File: config.mk
export PLATFORM = ihp-sg13g2
export DESIGN_NAME = phys_reg_free_list
export DESIGN_NICKNAME = d
export VERILOG_FILES = /design/src/rtl/phys_reg_free_list.sv
export SDC_FILE = /design/constraint.sdc
export NUM_CORES = 1
export LEC_CHECK = 0
export BUFFER_PORTS_ARGS = -buffer_cell sg13g2_buf_4
export CAP_MARGIN = 20
export CORE_MARGIN = 20
export CORE_UTILIZATION = 56
export CTS_CLUSTER_DIAMETER = 30
export DETAILED_ROUTE_END_ITERATION = 6
export GPL_TIMING_DRIVEN = 0
export PLACE_DENSITY = 0.78
export REMOVE_ABC_BUFFERS = 1
export SLEW_MARGIN = 10
export SYNTH_ARGS = -nofsm -noshare
export SYNTH_HDL_FRONTEND = slang
export SYNTH_SLANG_ARGS = --single-unit
File: constraint.sdc
create_clock -name i_clk -period 1.7 [get_ports i_clk]
set_input_delay 0.085 -clock i_clk [delete_from_list [all_inputs] [get_ports i_clk]]
set_output_delay 0.085 -clock i_clk [all_outputs]
set_load 0.02 [all_outputs]
File: src/rtl/phys_reg_free_list.sv
// Physical register tag free list: self-filling circular FIFO of free tags shared by
// rename (one allocation per cycle) and retirement (one free per cycle), with sticky error trap.
`timescale 1ns/1ps
module phys_reg_free_list #(
  parameter int unsigned NUM_PHYS_REGS = 64,
  parameter int unsigned NUM_ARCH_REGS = 32,
  parameter int unsigned TAG_WIDTH     = 6,
  parameter int unsigned POOL_DEPTH    = NUM_PHYS_REGS - NUM_ARCH_REGS,
  localparam int unsigned CNT_W        = $clog2(POOL_DEPTH + 1),
  localparam int unsigned PTR_W        = (POOL_DEPTH > 1) ? $clog2(POOL_DEPTH) : 1
) (
  input  logic                 i_clk,
  input  logic                 i_rst_n,
  input  logic                 i_alloc_request,
  output logic                 o_alloc_grant,
  output logic [TAG_WIDTH-1:0] o_alloc_tag,
  output logic                 o_stall,
  input  logic                 i_free_active,
  input  logic [TAG_WIDTH-1:0] i_free_tag,
  output logic [CNT_W-1:0]     o_free_count,
  output logic                 o_init_done,
  output logic                 o_error,
  output logic [1:0]           o_error_code
);

  typedef enum logic [1:0] {StInit, StRun, StError} state_e;

  localparam logic [CNT_W-1:0] CntFull = CNT_W'(POOL_DEPTH);
  localparam logic [PTR_W-1:0] PtrLast = PTR_W'(POOL_DEPTH - 1);

  state_e                 r_state, w_state_next;
  logic [PTR_W-1:0]       r_head, w_head_next;
  logic [PTR_W-1:0]       r_tail, w_tail_next;
  logic [CNT_W-1:0]       r_count, w_count_next;
  logic [NUM_PHYS_REGS-1:0] r_in_pool, w_in_pool_next;
  logic                   r_init_done, w_init_done_next;
  logic                   r_error, w_error_next;
  logic [1:0]             r_error_code, w_error_code_next;
  logic [TAG_WIDTH-1:0]   r_fifo [POOL_DEPTH];

  logic                   w_run;
  logic                   w_has_tag;
  logic                   w_free_nz;
  logic                   w_wr_en;
  logic [TAG_WIDTH-1:0]   w_wr_data;
  logic [PTR_W-1:0]       w_head_inc;
  logic [PTR_W-1:0]       w_tail_inc;

  assign w_run      = (r_state == StRun);
  assign w_has_tag  = (r_count != '0);
  assign w_free_nz  = i_free_active && (i_free_tag != '0);
  assign w_head_inc = (r_head == PtrLast) ? '0 : r_head + PTR_W'(1);
  assign w_tail_inc = (r_tail == PtrLast) ? '0 : r_tail + PTR_W'(1);

  assign o_alloc_grant = i_alloc_request && w_run && w_has_tag;
  assign o_alloc_tag   = (w_run && w_has_tag) ? r_fifo[r_head] : '0;
  assign o_stall       = i_alloc_request && !o_alloc_grant;
  assign o_free_count  = r_count;
  assign o_init_done   = r_init_done;
  assign o_error       = r_error;
  assign o_error_code  = r_error_code;

  always_comb begin
    w_state_next      = r_state;
    w_head_next       = r_head;
    w_tail_next       = r_tail;
    w_count_next      = r_count;
    w_in_pool_next    = r_in_pool;
    w_init_done_next  = r_init_done;
    w_error_next      = r_error;
    w_error_code_next = r_error_code;
    w_wr_en           = 1'b0;
    w_wr_data         = '0;
    unique case (r_state)
      StInit: begin
        if (w_free_nz) begin
          w_state_next      = StError;
          w_error_next      = 1'b1;
          w_error_code_next = 2'b11;
        end else begin
          // Tail doubles as the fill index: entry k holds tag NUM_ARCH_REGS+k.
          w_wr_en                   = 1'b1;
          w_wr_data                 = TAG_WIDTH'(NUM_ARCH_REGS) + TAG_WIDTH'(r_tail);
          w_in_pool_next[w_wr_data] = 1'b1;
          w_tail_next               = w_tail_inc;
          w_count_next              = r_count + CNT_W'(1);
          if (r_count == CntFull - CNT_W'(1)) begin
            w_state_next     = StRun;
            w_init_done_next = 1'b1;
          end
        end
      end
      StRun: begin
        if (w_free_nz && r_in_pool[i_free_tag]) begin
          w_state_next      = StError;
          w_error_next      = 1'b1;
          w_error_code_next = 2'b10;
        end else if (w_free_nz && (r_count == CntFull) && !o_alloc_grant) begin
          w_state_next      = StError;
          w_error_next      = 1'b1;
          w_error_code_next = 2'b01;
        end else begin
          if (o_alloc_grant) begin
            w_head_next                 = w_head_inc;
            w_in_pool_next[o_alloc_tag] = 1'b0;
            w_count_next                = w_count_next - CNT_W'(1);
          end
          if (w_free_nz) begin
            w_wr_en                    = 1'b1;
            w_wr_data                  = i_free_tag;
            w_in_pool_next[i_free_tag] = 1'b1;
            w_tail_next                = w_tail_inc;
            w_count_next               = w_count_next + CNT_W'(1);
          end
        end
      end
      StError: ;
      default: w_state_next = StError;
    endcase
  end

  always_ff @(posedge i_clk or negedge i_rst_n) begin
    if (!i_rst_n) begin
      r_state      <= StInit;
      r_head       <= '0;
      r_tail       <= '0;
      r_count      <= '0;
      r_in_pool    <= '0;
      r_init_done  <= 1'b0;
      r_error      <= 1'b0;
      r_error_code <= 2'b00;
    end else begin
      r_state      <= w_state_next;
      r_head       <= w_head_next;
      r_tail       <= w_tail_next;
      r_count      <= w_count_next;
      r_in_pool    <= w_in_pool_next;
      r_init_done  <= w_init_done_next;
      r_error      <= w_error_next;
      r_error_code <= w_error_code_next;
    end
  end

  // Entries are only read when count != 0, so the storage itself needs no reset.
  always_ff @(posedge i_clk) begin
    if (w_wr_en) r_fifo[r_tail] <= w_wr_data;
  end

endmodule

File: ihp-sg13g2_excerpts/config.mk
# Excerpt of ihp-sg13g2/config.mk
# A value set with ?= is a default, which the design's own settings replace.
export DONT_USE_CELLS += \
sg13g2_lgcp_1 \
sg13g2_sighold \
sg13g2_slgcp_1 \
sg13g2_dfrbp_2
export IO_PLACER_V ?= Metal2
export IO_PLACER_H ?= Metal3
export CORE_MARGIN ?= 17.5
export PLACE_DENSITY ?= 0.65
export MIN_ROUTING_LAYER    ?= Metal2
export MAX_ROUTING_LAYER    ?= Metal5
File: ihp-sg13g2_excerpts/tech.lef
# Excerpt of ihp-sg13g2/lef/sg13g2_tech.lef
LAYER Metal2
  TYPE ROUTING ;
  DIRECTION VERTICAL ;
  PITCH 0.48 ;
  WIDTH 0.20 ;
END Metal2
LAYER Metal3
  TYPE ROUTING ;
  DIRECTION HORIZONTAL ;
  PITCH 0.42 ;
  WIDTH 0.20 ;
END Metal3
LAYER Metal4
  TYPE ROUTING ;
  DIRECTION VERTICAL ;
  PITCH 0.48 ;
  WIDTH 0.20 ;
END Metal4
LAYER Metal5
  TYPE ROUTING ;
  DIRECTION HORIZONTAL ;
  PITCH 0.42 ;
  WIDTH 0.20 ;
END Metal5
# Excerpt of ihp-sg13g2/lef/sg13g2_stdcell.lef
SITE CoreSite
  CLASS CORE ;
  SIZE 0.48 BY 3.78 ;
END CoreSite
File: ihp-sg13g2_excerpts/setRC.tcl
# Excerpt of ihp-sg13g2/setRC.tcl
# Resistance in kohm and capacitance in pF, per um of wire. Final timing uses extracted values instead.
set_layer_rc -layer Metal2 -resistance 2.53519E-03 -capacitance 1.69121E-04
set_layer_rc -layer Metal3 -resistance 1.54329E-03 -capacitance 1.82832E-04
set_layer_rc -layer Metal4 -resistance 6.31424E-04 -capacitance 1.66454E-04
set_layer_rc -layer Metal5 -resistance 6.84051E-04 -capacitance 8.57431E-05
set_wire_rc -signal -resistance 2.07259E-03 -capacitance 1.73072E-04
set_wire_rc -clock -resistance 2.48603E-03 -capacitance 1.44812E-04
File: ihp-sg13g2_excerpts/cells.lib
/* Parts of the Liberty data used for synthesis and timing (excerpt, values as in the source).
   Cells: for some kinds of gate, the type with the most total area after synthesis (run 1). Some
   cells of the worst setup path after synthesis (run 1) are included. Some of that path's arcs have
   their delay table, with only the index points near the path's slews and loads. Further tables are
   examples, with their first few index points only. Other cells, attributes and tables are omitted.
   */
/* ihp-sg13g2/lib/sg13g2_stdcell_typ_1p20V_25C.lib */
library (sg13g2_stdcell_typ_1p20V_25C) {
  delay_model : table_lookup;
  capacitive_load_unit (1,pf);
  leakage_power_unit : "1pW";
  time_unit : "1ns";
  voltage_unit : "1V";
  nom_temperature : 25;
  nom_voltage : 1.2;
  operating_conditions (sg13g2_stdcell_typ_1p20V_25C) {
    process : 1;
    temperature : 25;
    voltage : 1.2;
  }
  lu_table_template (TIMING_DELAY_7x7ds1) {
    variable_1 : input_net_transition;
    variable_2 : total_output_net_capacitance;
  }
  power_lut_template (passive_POWER_7x1ds1) {
    variable_1 : input_transition_time;
  }
  cell (sg13g2_a22oi_1) {
    area : 10.8486;
    cell_leakage_power : 138.865;
    pin (Y) {
      direction : "output";
      function : "!((A1*A2)+(B1*B2))";
    }
    pin (A1) {
      direction : "input";
      capacitance : 0.00310361;
    }
    pin (A2) {
      direction : "input";
      capacitance : 0.00309569;
    }
    pin (B1) {
      direction : "input";
      capacitance : 0.00303787;
    }
    pin (B2) {
      direction : "input";
      capacitance : 0.00301539;
    }
  }
  cell (sg13g2_and2_1) {
    area : 9.072;
    pin (X) {
      direction : "output";
      function : "(A*B)";
      timing () {
        related_pin : "B";
        timing_sense : positive_unate;
        timing_type : combinational;
        cell_fall (TIMING_DELAY_7x7ds1) {
          index_1 ("0.0186, 0.0966, 0.174");
          index_2 ("0.001, 0.0234");
          values ( \
            "0.0614448, 0.117965", \
            "0.0973659, 0.155017", \
            "0.120862, 0.179861" \
          );
        }
      }
    }
    pin (A) {
      direction : "input";
      capacitance : 0.00254256;
    }
    pin (B) {
      direction : "input";
      capacitance : 0.00253612;
    }
  }
  cell (sg13g2_dfrbpq_1) {
    area : 48.9888;
    cell_leakage_power : 510.516;
    pin (Q) {
      direction : "output";
      function : "IQ";
      timing () {
        related_pin : "CLK";
        timing_sense : non_unate;
        timing_type : rising_edge;
        cell_rise (TIMING_DELAY_7x7ds1) {
          index_1 ("0.0186, 0.0966");
          index_2 ("0.001, 0.0234");
          values ( \
            "0.156312, 0.221556", \
            "0.193883, 0.259702" \
          );
        }
      }
    }
    pin (CLK) {
      direction : "input";
      capacitance : 0.00276968;
      internal_power () {
        rise_power (passive_POWER_7x1ds1) {
          index_1 ("0.0186, 0.0966, 0.174");
          values ( \
            "0.0110468, 0.0106605, 0.0106869" \
          );
        }
      }
    }
    pin (D) {
      direction : "input";
      capacitance : 0.00141962;
    }
    pin (RESET_B) {
      direction : "input";
      capacitance : 0.00508666;
    }
    ff (IQ,IQN) {
      clear : "RESET_B'";
      clocked_on : "CLK";
      next_state : "D";
    }
  }
  cell (sg13g2_mux4_1) {
    area : 38.1024;
    cell_leakage_power : 464.975;
    pin (X) {
      direction : "output";
      function : "(A0*(!S0*!S1))+(A1*(S0*!S1))+(A2*(!S0*S1))+(A3*(S0*S1))";
      timing () {
        related_pin : "A3";
        timing_sense : positive_unate;
        timing_type : combinational;
        cell_fall (TIMING_DELAY_7x7ds1) {
          index_1 ("0.0186, 0.0966");
          index_2 ("0.001, 0.0234, 0.039");
          values ( \
            "0.171646, 0.252591, 0.292632", \
            "0.202228, 0.283032, 0.323331" \
          );
        }
      }
    }
    pin (A0) {
      direction : "input";
      capacitance : 0.0027824;
    }
    pin (A1) {
      direction : "input";
      capacitance : 0.00275974;
    }
    pin (A2) {
      direction : "input";
      capacitance : 0.00278105;
    }
    pin (A3) {
      direction : "input";
      capacitance : 0.00284281;
    }
    pin (S0) {
      direction : "input";
      capacitance : 0.00824878;
    }
    pin (S1) {
      direction : "input";
      capacitance : 0.00501805;
    }
  }
  cell (sg13g2_nor2_1) {
    area : 7.2576;
    pin (Y) {
      direction : "output";
      function : "!(A+B)";
      timing () {
        related_pin : "A";
        timing_sense : negative_unate;
        timing_type : combinational;
        cell_rise (TIMING_DELAY_7x7ds1) {
          index_1 ("0.0186, 0.0966");
          index_2 ("0.001, 0.0234, 0.039");
          values ( \
            "0.0419479, 0.172917, 0.262696", \
            "0.0656106, 0.20404, 0.294121" \
          );
        }
      }
    }
    pin (A) {
      direction : "input";
      capacitance : 0.00304068;
    }
    pin (B) {
      direction : "input";
      capacitance : 0.00291906;
    }
  }
}
=== Word-level counts from Yosys, hierarchy flattened ===
Memory sizes are Yosys's and may differ from the RTL's.
Cells that the tools add are included.

* Add/subtract/negate cells: 6
* Magnitude comparators: 6
* Eq/ne operators: 13
* Muxes and demuxes: 59
* Bitwise operators: 8
* Reductions and logical operators: 22

{| class="wikitable"
|+ Operator list
! cell !! number
|-
| 64-bit two-way mux || 8
|-
| 64-bit OR || 2
|-
| 64-bit case mux with 2 select lines || 1
|-
| 6-bit two-way mux || 13
|-
| 64-bit bitwise AND || 1
|-
| 64-bit inverter || 1
|-
| 5-bit two-way mux || 6
|-
| 6-bit case mux with 2 select lines || 2
|-
| 6-bit by 7-bit less-than comparator with 1-bit output, second input constant || 3
|-
| 1-bit demux with 6-bit select || 3
|-
| 6-bit by 1-bit >= comparator with 1-bit output, second input constant || 3
|-
| 2-bit two-way mux || 7
|-
| 1-bit two-way mux || 13
|-
| 6-bit by 1-bit adder with 6-bit output, second input constant || 2
|-
| 6-bit nonzero test || 2
|-
| 1-bit logical AND || 11
|-
| 5-bit by 1-bit adder with 5-bit output, second input constant || 2
|-
| 5-bit == test, second input constant || 2
|-
| 5-bit case mux with 2 select lines || 1
|-
| 3-bit AND reduction || 3
|-
| 2-bit != test, second input constant || 4
|-
| 4-bit AND reduction || 2
|-
| 6-bit by 5-bit adder with 6-bit output, first input constant || 1
|-
| 1-bit binary-select mux with 6-bit select || 1
|-
| 16 further kinds || 20
|}

* Register bits: 86
* Memory bits (writable): 192
* Bits of input ports: 10
* Output and inout bits: 18
* Logic and storage cells: 123
* Memories kept: 1

{| class="wikitable"
|+ Memory list
! memory !! depth !! width !! read ports !! clocked after memory_dff !! wr ports !! RTL line !! source
|-
| r_fifo || 32 || 6 || 1 || 0 || 1 || 39 || <nowiki>logic [TAG_WIDTH-1:0] r_fifo [POOL_DEPTH];</nowiki>
|}

=== Longest topological paths before layout ===
Gate-level depths: netlist (run 1).

* Depth after elaboration: 18
* Gate-level depth with buffers: 14
* Gate-level depth less buffers: 9

=== Least setup slack after synthesis (run 1) ===
OpenSTA, ideal clock, no wires.

* Path type: reg-to-reg
* Start: register r_head[2]
* End: register r_in_pool[13]
* Setup time: 0.119 ns
* Data arrival time: 1.548 ns
* Required time: 1.581 ns
* Slack: 0.033 ns
* Cell stages (with the launch flop): 12
* Buffers on the path: 3
* Period minus slack after synthesis: 1.667 ns
* Path through: dfrbpq_1 buf_2 buf_4 mux2_1 mux4_1 mux4_1 and2_1 buf_2 nor2_1 nand2_2 or2_1 a21o_1

* Word-level cells in the longest chain between the ends: 17
* Elaborated cells on any way between the ends: 18
* Those cells by class: order compare (2); mux (11); bitwise (3); reduce/logical (1); memory (1)

{| class="wikitable"
|+ Ends and longest elaborated chain
! item !! RTL line !! source
|-
| start: declaration || 32 || <nowiki>logic [PTR_W-1:0] r_head, w_head_next;</nowiki>
|-
| start signal: assignment || 134 || <nowiki>r_head <= w_head_next;</nowiki>
|-
| memory 32 x 6 bit * || n/a ||
|-
| 6-bit two-way mux * || 56 || <nowiki>assign o_alloc_tag = (w_run && w_has_tag) ? r_fifo[r_head] : '0;</nowiki>
|-
| named net o_alloc_tag[1] || 16 || <nowiki>output logic [TAG_WIDTH-1:0] o_alloc_tag,</nowiki>
|-
| 6-bit by 7-bit less-than comparator with 1-bit output (not written as such) / 6-bit by 1-bit >= comparator with 1-bit output (equally long branches) || 105 || <nowiki>w_in_pool_next[o_alloc_tag] = 1'b0;</nowiki>
|-
| 1-bit logical AND (not written as such) || 105 ||
|-
| 1-bit two-way mux (not written as such) || 105 ||
|-
| 1-bit demux with 6-bit select * || 105 ||
|-
| 64-bit inverter (no source line) * || n/a ||
|-
| (+2 left out) || n/a ||
|-
| 64-bit two-way mux * || 98 || <nowiki>end else if (w_free_nz && (r_count == CntFull) && !o_alloc_grant) begin</nowiki>
|-
| 64-bit two-way mux * || 94 || <nowiki>if (w_free_nz && r_in_pool[i_free_tag]) begin</nowiki>
|-
| 64-bit two-way mux * || 74 || <nowiki>unique case (r_state)</nowiki>
|-
| 64-bit OR (no source line) || n/a ||
|-
| 64-bit two-way mux * || 108 || <nowiki>if (w_free_nz) begin</nowiki>
|-
| 64-bit two-way mux * || 98 ||
|-
| 64-bit two-way mux * || 94 ||
|-
| 64-bit case mux with 2 select lines * || 74 ||
|-
| end signal: assignment || 137 || <nowiki>r_in_pool <= w_in_pool_next;</nowiki>
|-
| end: declaration || 35 || <nowiki>logic [NUM_PHYS_REGS-1:0] r_in_pool, w_in_pool_next;</nowiki>
|}

The timed path passes the listed nets; every way through them passes the cells marked *. The select of a mux whose other input is x is not followed.
A chain may end at the register's enable or synchronous reset.

=== Worst setup path after layout (run 1) ===
* Start: register r_head[2]
* End: register r_in_pool[5]

* Word-level cells in the longest chain between the ends: 17
* Elaborated cells on any way between the ends: 18
* Those cells by class: order compare (2); mux (11); bitwise (3); reduce/logical (1); memory (1)

{| class="wikitable"
|+ Ends and longest elaborated chain
! item !! RTL line !! source
|-
| memory 32 x 6 bit * || n/a ||
|-
| 6-bit two-way mux * || 56 ||
|-
| 6-bit by 7-bit less-than comparator with 1-bit output (not written as such) / 6-bit by 1-bit >= comparator with 1-bit output (equally long branches) || 105 ||
|-
| 1-bit logical AND (not written as such) || 105 ||
|-
| 1-bit two-way mux (not written as such) || 105 ||
|-
| 1-bit demux with 6-bit select * || 105 ||
|-
| 64-bit inverter (no source line) * || n/a ||
|-
| 64-bit bitwise AND (no source line) * || n/a ||
|-
| 64-bit two-way mux * || 103 || <nowiki>if (o_alloc_grant) begin</nowiki>
|-
| 64-bit two-way mux * || 98 ||
|-
| 64-bit two-way mux * || 94 ||
|-
| 64-bit two-way mux * || 74 ||
|-
| 64-bit OR (no source line) || n/a ||
|-
| 64-bit two-way mux * || 108 ||
|-
| 64-bit two-way mux * || 98 ||
|-
| 64-bit two-way mux * || 94 ||
|-
| 64-bit case mux with 2 select lines * || 74 ||
|}

Mark *: on every way between the ends. The rest lies on a longest branch, timed or not. The select of a mux whose other input is x is not followed.

=== Cells and area after synthesis (run 1), for the excerpt's cell types ===
{| class="wikitable"
|+ Instances and area
! cell type !! number !! area of all instances (um^2)
|-
| dfrbpq_1 || 278 || 13618.9
|-
| mux4_1 || 53 || 2019.4
|-
| a22oi_1 || 151 || 1638.1
|-
| nor2_1 || 103 || 747.5
|-
| and2_1 || 34 || 308.4
|-
| types not in the excerpt (34) || 1025 || 9600.0
|-
| total || 1644 || 27932.4
|}

=== Worst setup path after synthesis (run 1), arc by arc ===
OpenSTA, ideal clock, no wires.

* Path type: reg-to-reg
* Launch clock arrival: 0.0000 ns

{| class="wikitable"
|+ Arcs
! cell type !! timing arc !! edge in and out !! slew at the input (ns) !! fanout !! output load (pF) !! arc delay (ns) !! output arrival (ns)
|-
| dfrbpq_1 || CLK->Q || rise->rise || 0.0000 || 1 || 0.0027 || 0.1522 || 0.1522
|-
| buf_2 || A->X || rise->rise || 0.0235 || 5 || 0.0242 || 0.0940 || 0.2462
|-
| buf_4 || A->X || rise->rise || 0.0602 || 10 || 0.0510 || 0.1342 || 0.3804
|-
| mux2_1 || S->X || rise->fall || 0.0675 || 1 || 0.0028 || 0.1649 || 0.5453
|-
| mux4_1 || A3->X || fall->fall || 0.0348 || 1 || 0.0028 || 0.1845 || 0.7298
|-
| mux4_1 || A3->X || fall->fall || 0.0386 || 2 || 0.0053 || 0.1951 || 0.9249
|-
| and2_1 || B->X || fall->fall || 0.0468 || 1 || 0.0026 || 0.0784 || 1.0033
|-
| buf_2 || A->X || fall->fall || 0.0234 || 7 || 0.0360 || 0.1103 || 1.1136
|-
| nor2_1 || A->Y || fall->rise || 0.0664 || 2 || 0.0119 || 0.1224 || 1.2361
|-
| nand2_2 || B->Y || rise->fall || 0.1257 || 5 || 0.0140 || 0.0963 || 1.3324
|-
| or2_1 || B->X || fall->fall || 0.0638 || 1 || 0.0028 || 0.1096 || 1.4420
|-
| a21o_1 || A2->X || fall->fall || 0.0281 || 1 || 0.0014 || 0.1056 || 1.5476
|}

* Data arrival time: 1.5476 ns
* Required time: 1.5811 ns
* Slack: 0.0335 ns

==> run metrics, run 1 <==
final worst setup slack=-0.507 ns; Yosys warning count=1; worst clock skew=0.0118 ns; post-synthesis cell area=between 20000 and 30000 um^2; router iterations before antenna repair=5; max-fanout violation count=1; initial antenna violation count=0; fin crit share=1.30; worst path cell trace=buf_8 > buf_16 > buf_16 > mux2_1 > mux4_1 > mux4_1 > and2_2 > nor2_2 > buf_2 > nand2_2 > buf_1 > buf_1 > nor3_2 > o21ai_1; Avg Vias per Cell=8.42; top cells by area, synth=dfrbpq_1, mux4_1, a22oi_1, inv_1, o21ai_1; CTS Buf Count=91; failing checks=max-fanout violations, negative setup slack; max_cap viols=0; hold_ws=0.0326 ns; Vias=18900; Core Util, Final=0.825; reg2reg start=r_head[2]$_DFFE_PN0P_; first-pass GRT wire length=roughly 140000 um; Synth top area share=0.488; design area=40400 um^2; largest net degree at the start of global routing=17; CP endpoint=r_in_pool[5]$_DFFE_PN0P_; CTS Buffer Depth=3; Worst Path Required=between 1.5 and 2 ns; Mean Syn Cell Area=17.0 um^2; actual slew at the worst max-slew pin=0.525 ns; status=complete, but fails checks; Tapcells=0; Core ar.=48900 um^2; pre-CTS WS=-1.93 ns; post-synthesis instance total=1644; Max Fclk=between 0.4 and 0.5 GHz; RSZ-0062 raised after global routing=true; Yosys reg bits=278; WL Metal3=42800 um; grt ovf=0; DRC errors left=0; most frequent cells in the layout=dfrbpq_1, inv_1, tiehi; Hold Path Class=in -> reg; clock root cell=buf_8; Max VDD drop=35.7 mV; port buffer count=27; Starting Density=0.571; die width=~260 um; average wire per standard cell=51.2 um; Worst setup EP type=flop; Min Clock Period, post-route=2.21 ns; Final ANT Viol Nets=0; slowest stage delay, CP=0.31 ns; Setup TNS=-99.41 ns; number of distinct library cells after synthesis=39; CP Launch Point=r_head[2]$_DFFE_PN0P_; Die Area=just under 70000 um^2; R2R cell count=14; CTS tree=built; post-synthesis sequential area ratio=0.488; most frequent standard cell in the layout excluding fill and tap cells=dfrbpq_1; clk sinks=between 200 and 300; Lkg Pwr=1070 nW; dpl cell area=between 20000 and 30000 um^2; Area Overhead vs Synth=44.6%; Most used DFF post-synth=dfrbpq_1; # diodes=0; worst relative slew slack=0.791; Hold Vio Cnt, Final=0; vias in the first global route=16300; IO Count=28; worst skew pair latency=slightly above 0.4 ns; largest fanout on the critical path=6; routability congestion estimate=0.479; Nets=~2200; highest routed layer=Metal5; crit start category=flop; post-synth top area cell=dfrbpq_1; total track usage=0.183; WS Path Type=reg -> reg; Metal4 wire length=27800 um; drt total wl=about 120000 um; Row Count=just under 60; Max H-tree Level=4; Setup Viol. Count Final=about 280; Initial DRC Count=2954; fraction of layout cells with a size suffix above 1=0.282; Critical Path Slowest Stage Cell=mux4_1; Worst R2R Setup Slack=-0.51 ns; FF-to-FF End=r_in_pool[5]$_DFFE_PN0P_; Worst EP arrival=2.49 ns; max-slew violations=0; Final HPWL DP=53100 um; Metal2 WL=42600 um; DIE HEIGHT=around 260 um; Reg clk slew, reported paths=0.02 ns; PD cells=around 530 nW/um^2
-- cell families (layout without fill, tap and decap cells) --
kind of cell / Yosys count / count (layout) / share of synthesized area
flops: 278 / 278 / 0.488
buf+inv: 341 / 757 / 0.0932
xor+xnor: 12 / 12 / 0.00624
other cells: 1 / 192 / 0.000260
mux: 94 / 94 / 0.0989
simple gates: 503 / 503 / 0.162
compound gates: 415 / 415 / 0.152
-- state kept, by name (all words and copies together), names as in the netlist --
name,flops
r_state,2
o_error,1
r_in_pool,64
r_fifo,192
r_tail,5
o_free_count,6
r_head,5
o_error_code,2
o_init_done,1
-- synth_stat cells, drive strengths merged (14+ instances only) --
cell type and count:
mux2 41, mux4 53, nand3 57, a22oi 151, nor2 109, a21oi 102, a21o 40, nor4 19
nand2b 18, nor2b 18, or2 14, and2 34, buf 139, nor3 89, dfrbpq 278, inv 202
nand2 103, o21ai 112, nand3b 29
-- stage by stage --
step	cells	total power [W]
2_1_floorplan	1696	0.00870
3_3_place_gp	1723	0.00887
3_5_place_dp	1884	0.00893
4_1_cts	2171	0.0210
5_1_grt	2251	0.0217
6_report	2251	0.0216
-- power by group --
group / switching, W / internal (W)
registers: 0.0000588 / 0.00837
clock network: 0.00357 / 0.00888
logic: 0.000480 / 0.000202
-- final cells by class --
cell class,instances,area (um^2)
repair buffers,404,6500
tie cells,192,1390
multi-input cells,1024,12700
clock inverters,45,347
clock buffers,106,4660
inverters,202,1160
fillers,1194,8550
flip-flops and latches,278,13600
-- timing repair --
action / in CTS / in global routing
pin swaps: 185 / 120
hold buffers: 8 / 0
endpoints found under the setup margin: 285 / 285
setup buffers: 141 / 94
hold endpoints to repair: 10 / 0
resized for setup: 455 / 156
-- worst max-delay path: cells and delay by family (launching register included) --
kind,cells,cell delay [ns]
multiplexers,3,0.75
buffers and inverters,6,0.55
AND/OR/NAND/NOR,4,0.44
AO/OA/AOI/OAI,1,0.09
flip-flops,1,0.23
-- worst min-delay path by stage --
stage                        startpoint                        to  slack [ns]  cells past startpoint
2_1_floorplan                   i_rst_n       o_error$_DFFE_PN0P_        0.18                      0
6_report                  i_free_tag[3]   r_fifo[15][3]$_DFFE_PP_        0.03                      3
4_1_cts                   i_free_tag[1]   r_fifo[18][1]$_DFFE_PP_       0.006                      4
5_1_grt                   i_free_tag[3]   r_fifo[15][3]$_DFFE_PP_       0.004                      3
3_3_place_gp   r_in_pool[0]$_DFFE_PN0P_  r_in_pool[0]$_DFFE_PN0P_        0.27                      1
3_5_place_dp   r_in_pool[0]$_DFFE_PN0P_  r_in_pool[0]$_DFFE_PN0P_        0.27                      1
-- per-layer routing --
layer	vias to the layer above	track usage
Metal1	6995	-
Metal2	8675	0.438
Metal3	2969	0.251
Metal4	307	0.0691
Metal5	-	0.00299
No activity file was read; power rests on OpenSTA's default activity.
==> run 2: changes to the inputs <==
--- a/config.mk
+++ b/config.mk
@@ -9,6 +9,7 @@
 export CAP_MARGIN = 20
 export CORE_MARGIN = 20
 export CORE_UTILIZATION = 56
+export CTS_BUF_LIST = sg13g2_buf_16
 export CTS_CLUSTER_DIAMETER = 30
 export DETAILED_ROUTE_END_ITERATION = 6
 export GPL_TIMING_DRIVEN = 0
==> run 2 against run 1 <==
Against the previous run:
- largest cell class unchanged
- clock power hardly changed
- global-route usage decreased by 0.28 points
- first-iteration DRC count is 10% higher
- maximum frequency decreased by 5.8%
- combinational power up 2%
- hold slack got worse by 0.011 ns
- the flow finishes with violations (design-rule violations, max-fanout violations, negative setup slack)
==> run metrics, run 2 (synthesized netlist as in run 1, its figures left out) <==
slowest stage delay, CP=0.26 ns (-0.05 ns); hold_ws=0.0219 ns (-0.0107 ns); Metal3 Use GR=0.247 (-0.00359); worst relative slew slack=0.772 (-0.0192); Tapcells=0 (unchanged); first-pass GRT wire length=139000 um (-1.1%); crit start category=flop; CP dominant cell by count=o21ai_1; max-fanout violation count=1 (unchanged); final worst setup slack=-0.643 ns (-0.136 ns); WS Path Type=reg -> reg; Worst setup EP type=flop; fill count=1137 (-4.8%); Final ANT Viol Nets=0 (unchanged); drt total wl=117000 um (+1.1%); most frequent standard cell in the layout excluding fill and tap cells=dfrbpq_1; clock root cell=buf_16; dpl cell area=29400 um^2 (unchanged); Top delay family on crit path=compound AO/OA/AOI/OAI gates; DIE HEIGHT=263 um (unchanged); DRC errors left=1 (+1); fin crit share=1.38 (+0.0798); failing checks=design-rule violations, max-fanout violations, negative setup slack; Metal2 WL=42900 um (+0.59%); Die Area=69400 um^2 (unchanged); port buffer count=27 (unchanged); actual slew at the worst max-slew pin=0.573 ns (+0.0481 ns); worst skew pair latency=0.34 ns (-0.07 ns); Worst Path Required=1.89 ns (-0.09 ns); initial antenna violation count=0 (unchanged); Area Overhead vs Synth=45.3%; Final HPWL DP=53100 um (unchanged); Core ar.=48900 um^2 (unchanged); design area=40600 um^2 (+0.52%); router iterations before antenna repair=7 (+2); largest fanout on the critical path=8 (+2); Row Count=58 (unchanged); RSZ-0062 raised after global routing=true; GR peak layer=Metal2; CTS tree=built; max-slew violations=0 (unchanged); Critical Path Slowest Stage Cell=mux4_1; max_cap viols=0 (unchanged); Initial DRC Count=3252 (+10%); PD cells=529 nW/um^2 (-0.85%); worst clock skew=0.0242 ns (+0.0124 ns); grt Metal2 use=0.434 (-0.00420); Avg Vias per Cell=8.55 (+1.6%); Vias=19100 (+0.74%); most frequent cells in the layout=dfrbpq_1, inv_1, tiehi; CTS Buffer Depth=3 (unchanged); Setup Viol. Count Final=285 (+0.35%); max FFs per register=192 (unchanged); Reg clk slew, reported paths=0.03 ns (about the same); WL Metal3=43400 um (+1.4%); Metal4 Usage GRT=0.0655 (-0.00363); Min Clock Period, post-route=2.34 ns (+0.136 ns); status=complete, but fails checks; IO Count=28 (unchanged); die width=263 um (unchanged); worst path cell trace=mux2_1 > mux4_1 > a221oi_1 > buf_1 > o21ai_1 > or3_1 > o21ai_1 > buf_2 > buf_8 > a21oi_1 > a21oi_2; Top reg by flops=r_fifo; final total power=0.0215 W (-0.34%); CTS Buf Count=91 (unchanged); Max Fclk=0.427 GHz (-5.8%); vias in the first global route=16100 (-1.3%); Hold Vio Cnt, Final=0 (unchanged); Nets=2185 (-0.82%); Hold Path Class=in -> reg; Metal4 wire length=28200 um (+1.6%); Lkg Pwr=1070 nW (-0.31%); total track usage=0.181 (-0.00282); Bufs and invs on worst path=3 (-3); Max VDD drop=6.94 mV (-81%); average wire per standard cell=52.2 um (+2.0%); Worst EP arrival=2.53 ns (+0.04 ns); # diodes=0 (unchanged); Starting Density=0.571 (unchanged); Max H-tree Level=4 (unchanged); grt ovf=0 (unchanged); routability congestion estimate=0.479 (unchanged); largest net degree at the start of global routing=17 (unchanged); clk sinks=278 (unchanged); fraction of layout cells with a size suffix above 1=0.291 (+0.00944)
run 2: path summary, 6_finish.rpt:
check	start	endpoint	slack [ns]	cells after the start
min	i_free_tag[0]	r_fifo[0][0]$_DFFE_PP_	0.02	3
max reg2reg	r_in_pool[61]$_DFFE_PN0P_	r_in_pool[61]$_DFFE_PN0P_	-0.64	11
min in group asynchronous	i_rst_n	r_in_pool[31]$_DFFE_PN0P_	0.25	2
max in group asynchronous	i_rst_n	r_in_pool[52]$_DFFE_PN0P_	0.60	4
max	r_in_pool[61]$_DFFE_PN0P_	r_in_pool[61]$_DFFE_PN0P_	-0.64	11
min reg2reg	o_error$_DFFE_PN0P_	o_error$_DFFE_PN0P_	0.28	1
run 2: routing by layer:
metal / vias to the layer above / share of wire
Metal1: 6938 / -
Metal2: 8759 / 0.37
Metal3: 3004 / 0.37
Metal4: 386 / 0.24
Metal5: - / 0.018
run 2: tightest hold or removal path, stage by stage:
cell     delay, ns
buf_4         0.09
nand3_1       0.07
nand2_1       0.06
run 2: repair_timing:
| action | 4_1_cts | 5_1_grt |
|---|---|---|
| hold buffers | 2 | 0 |
| pin swaps | 206 | 135 |
| endpoints found under the hold margin | 2 | 0 |
| setup buffers | 135 | 89 |
| endpoints found under the setup margin | 285 | 285 |
| gates resized for setup | 464 | 188 |
run 2: power breakdown:
part	internal [W]	switching [W]	total, W
logic	0.000201	0.000496	0.000698
registers	0.00837	0.0000605	0.00843
clock network	0.00870	0.00366	0.0124
run 2: area by class of cell:
cell class / instances / area [um^2] / share of cell area
Multi-Input combinational cell: 1024 / 12900 / 0.317
Tie cell: 192 / 1390 / 0.0343
Timing Repair Buffer: 386 / 6570 / 0.162
Clock buffer: 100 / 4540 / 0.112
Sequential cell: 278 / 13600 / 0.336
Clock inverter: 51 / 412 / 0.0101
Inverter: 202 / 1170 / 0.0289
run 2: stage by stage:
stage	setup slack, ns	util	instances	setup TNS (ns)
after detailed placement	-1.93	0.601	1884	-437.07
after floorplan	-1.45	-	1696	-174.42
after global placement	-2.62	0.577	1723	-519.97
final	-0.643	0.830	2233	-121.03
after CTS	-0.173	0.791	2157	-28.82
after global routing	-0.617	0.830	2233	-119.63
==> run 3: changes to the inputs <==
--- a/config.mk
+++ b/config.mk
@@ -5,10 +5,11 @@
 export SDC_FILE = /design/constraint.sdc
 export NUM_CORES = 1
 export LEC_CHECK = 0
+export ABC_AREA = 1
 export BUFFER_PORTS_ARGS = -buffer_cell sg13g2_buf_4
 export CAP_MARGIN = 20
 export CORE_MARGIN = 20
-export CORE_UTILIZATION = 56
+export CORE_UTILIZATION = 57
 export CTS_BUF_LIST = sg13g2_buf_16
 export CTS_CLUSTER_DIAMETER = 30
 export DETAILED_ROUTE_END_ITERATION = 6
==> run 3 against run 2 <==
Against the previous run:
- the flow finishes with violations (max-fanout violations, negative setup slack)
- core utilization is 4.9 points lower
- sequential power is 6.6% higher
- design area is 10% higher
==> run metrics, run 3 <==
status=complete, but fails checks; failing checks=max-fanout violations, negative setup slack; Avg Vias per Cell=6.84 (-20%); Min Clock Period, post-route=2.48 ns (+0.133 ns); Nets=2804 (+28%); Worst setup EP type=flop; total track usage=0.154 (-0.0268); post-synthesis sequential area ratio=0.410 (-0.0778); Final ANT Viol Nets=0 (unchanged); count leader, synth=nand2_1; RSZ-0062 raised after global routing=true; Max VDD drop=11.6 mV (+67%); routability congestion estimate=0.495 (+3.4%); max FFs per register=192 (unchanged); vias in the first global route=17700 (+10%); Max H-tree Level=4 (unchanged); Row Count=63 (+8.6%); crit start category=flop; Vias=19600 (+2.7%); Most used DFF post-synth=dfrbpq_1; average wire per standard cell=36.8 um (-29%); Lkg Pwr=1350 nW (+26%); Worst Path Required=1.90 ns (about the same); router iterations before antenna repair=5 (-2); CTS tree=built; Worst EP arrival=2.67 ns (+0.14 ns); grt ovf=0 (unchanged); Die Area=79200 um^2 (+14%); Commonest cells post-synth=nand2_1, nand2_2, dfrbpq_1, nand3_1, inv_1; Mean Syn Cell Area=14.7 um^2 (-14%); max_cap viols=0 (unchanged); actual slew at the worst max-slew pin=0.471 ns (-0.102 ns); largest fanout on the critical path=8 (unchanged); Core ar.=57400 um^2 (+17%); post-synthesis cell area=33200 um^2 (+19%); Top reg by flops=r_fifo; fraction of layout cells with a size suffix above 1=0.402 (+0.111); Yosys warning count=1 (unchanged); fin crit share=1.46 (+0.0780); CTS Buffer Depth=3 (unchanged); PD cells=517 nW/um^2 (-2.3%); port buffer count=27 (unchanged); Synth top area share=0.410 (-0.0778); Final HPWL DP=53500 um (+0.74%); max-fanout violation count=1 (unchanged); WL Metal3=37600 um (-13%); final worst setup slack=-0.776 ns (-0.133 ns); Hold Vio Cnt, Final=0 (unchanged); CTS Hold Buffers Added=0 (-2); worst skew pair latency=0.33 ns (about the same); # diodes=0 (unchanged); top cells by area, synth=dfrbpq_1, nand2_2, nand2_1, buf_8, nand3_1; initial antenna violation count=0 (unchanged); DRC errors left=0 (-1); post-synth top area cell=dfrbpq_1; Metal4 wire length=20600 um (-27%); Setup Viol. Count Final=279 (-2.1%); most frequent cells in the layout=nand2_2, nand2_1, dfrbpq_1; Core Util, Final=0.781 (-0.0488); Initial DRC Count=2544 (-22%); Metal2 WL=46500 um (+8.5%); Tapcells=0 (unchanged); max-slew violations=0 (unchanged); clock root cell=buf_16; Starting Density=0.579 (+0.00828); drt total wl=106000 um (-9.4%); Max Fclk=0.404 GHz (-5.4%); most frequent standard cell in the layout excluding fill and tap cells=nand2_2; largest net degree at the start of global routing=17 (unchanged); Hold Path Class=in -> reg; WS Path Type=reg -> reg; CTS Buf Count=105 (+15%); IO Count=28 (unchanged); Post-Place Cells=2471 (+31%); first-pass GRT wire length=140000 um (+0.64%); die width=281 um (+6.9%); worst clock skew=0.00848 ns (-0.0157 ns); worst relative slew slack=0.812 (+0.0405); DIE HEIGHT=281 um (+6.9%); hold_ws=0.136 ns (+0.114 ns); Reg clk slew, reported paths=0.02 ns (about the same); Yosys reg bits=278 (unchanged); clk sinks=278 (unchanged); post-synthesis instance total=2266 (+38%); number of distinct library cells after synthesis=34 (-13%); Area Overhead vs Synth=34.8%; Finished Layout Cells=2867 (+28%)
-- run 3: cell count changes in the layout (fill, tap and decap cells not counted), moves of 44 or more --
cell / previous run / this run
mux4_1: 53 / 0
nand3_1: 57 / 163
nand2_1: 53 / 367
nand2_2: 50 / 488
a22oi_1: 151 / 2
nand2b_1: 16 / 60
nor2_2: 46 / 110
-- run 3: path summary, 6_finish.rpt --
| path | depth (start not counted) | to | start | slack, ns |
|---|---|---|---|---|
| setup / recovery | 22 | r_in_pool[57]$_DFFE_PN0P_ | r_head[1]$_DFFE_PN0P_ | -0.78 |
| setup reg to reg | 22 | r_in_pool[57]$_DFFE_PN0P_ | r_head[1]$_DFFE_PN0P_ | -0.78 |
| min in group asynchronous | 2 | r_in_pool[55]$_DFFE_PN0P_ | i_rst_n | 0.21 |
| hold / removal | 5 | r_in_pool[5]$_DFFE_PN0P_ | i_free_tag[3] | 0.14 |
| max in group asynchronous | 4 | r_in_pool[51]$_DFFE_PN0P_ | i_rst_n | 0.87 |
| hold reg to reg | 2 | r_fifo[16][2]$_DFFE_PP_ | r_fifo[16][2]$_DFFE_PP_ | 0.28 |
-- run 3: repair_timing --
action	CTS	global route
setup endpoints to repair	284	280
pin swaps	181	108
gates cloned	0	0
gates resized for setup	495	131
setup buffers	167	57
-- run 3: layout make-up --
class,count,area (um^2)
timing repair buffer,395,6960
inverter,199,1660
clock buffer,113,5130
tie,192,1390
clock inverter,67,454
fill,1851,12600
multi-input combinational,1623,15600
sequential,278,13600
-- run 3: stage by stage --
stage | setup slack, ns | power (W) | instance area, um^2 | setup TNS, ns
2_1_floorplan | -1.92 | 0.00934 | 31300 | -413.27
3_3_place_gp | -3.99 | 0.00953 | 31700 | -869.84
3_5_place_dp | -2.09 | 0.00957 | 32800 | -475.62
4_1_cts | -0.445 | 0.0228 | 43500 | -50.40
5_1_grt | -0.869 | 0.0234 | 44800 | -116.25
6_report | -0.776 | 0.0232 | 44800 | -106.46
-- run 3: power breakdown --
part           switching [W]  total (W)  internal [W]
Sequential         0.0000752    0.00899       0.00891
Combinational       0.000480   0.000676      0.000195
Clock                0.00372     0.0135       0.00978
-- run 3: cell families after synthesis --
| group | count (synthesis) | synth area share |
|---|---|---|
| and+or+nand+nor | 1400 | 0.380 |
| buffers and inverters | 364 | 0.142 |
| DFF | 278 | 0.410 |
| AOI/OAI and AO/OA | 212 | 0.0631 |
| xor gates and xnor gates | 10 | 0.00437 |
| muxes | 1 | 0.000546 |
| other | 1 | 0.000218 |
-- run 3: worst max-delay path: stages, from the launching register on --
cell,delay [ns]
dfrbpq_2,0.21
buf_8,0.09
buf_16,0.07
inv_16,0.02
buf_16,0.07
nor2_2,0.06
buf_8,0.09
buf_16,0.07
buf_16,0.07
buf_16,0.07
a21oi_1,0.08
nand3_1,0.09
nand3_1,0.15
nand3_1,0.17
nand3_1,0.20
nor2_2,0.13
buf_1,0.11
nand2_2,0.12
inv_2,0.06
nand2_2,0.10
buf_1,0.11
o21ai_1,0.12
nand2_1,0.08
-- run 3: layer usage --
layer	vias up	track usage	part of all wire
Metal3	2242	0.207	0.36
Metal2	9029	0.387	0.44
Metal4	128	0.0462	0.19
Metal1	8206	-	-
Metal5	-	0	0.0086
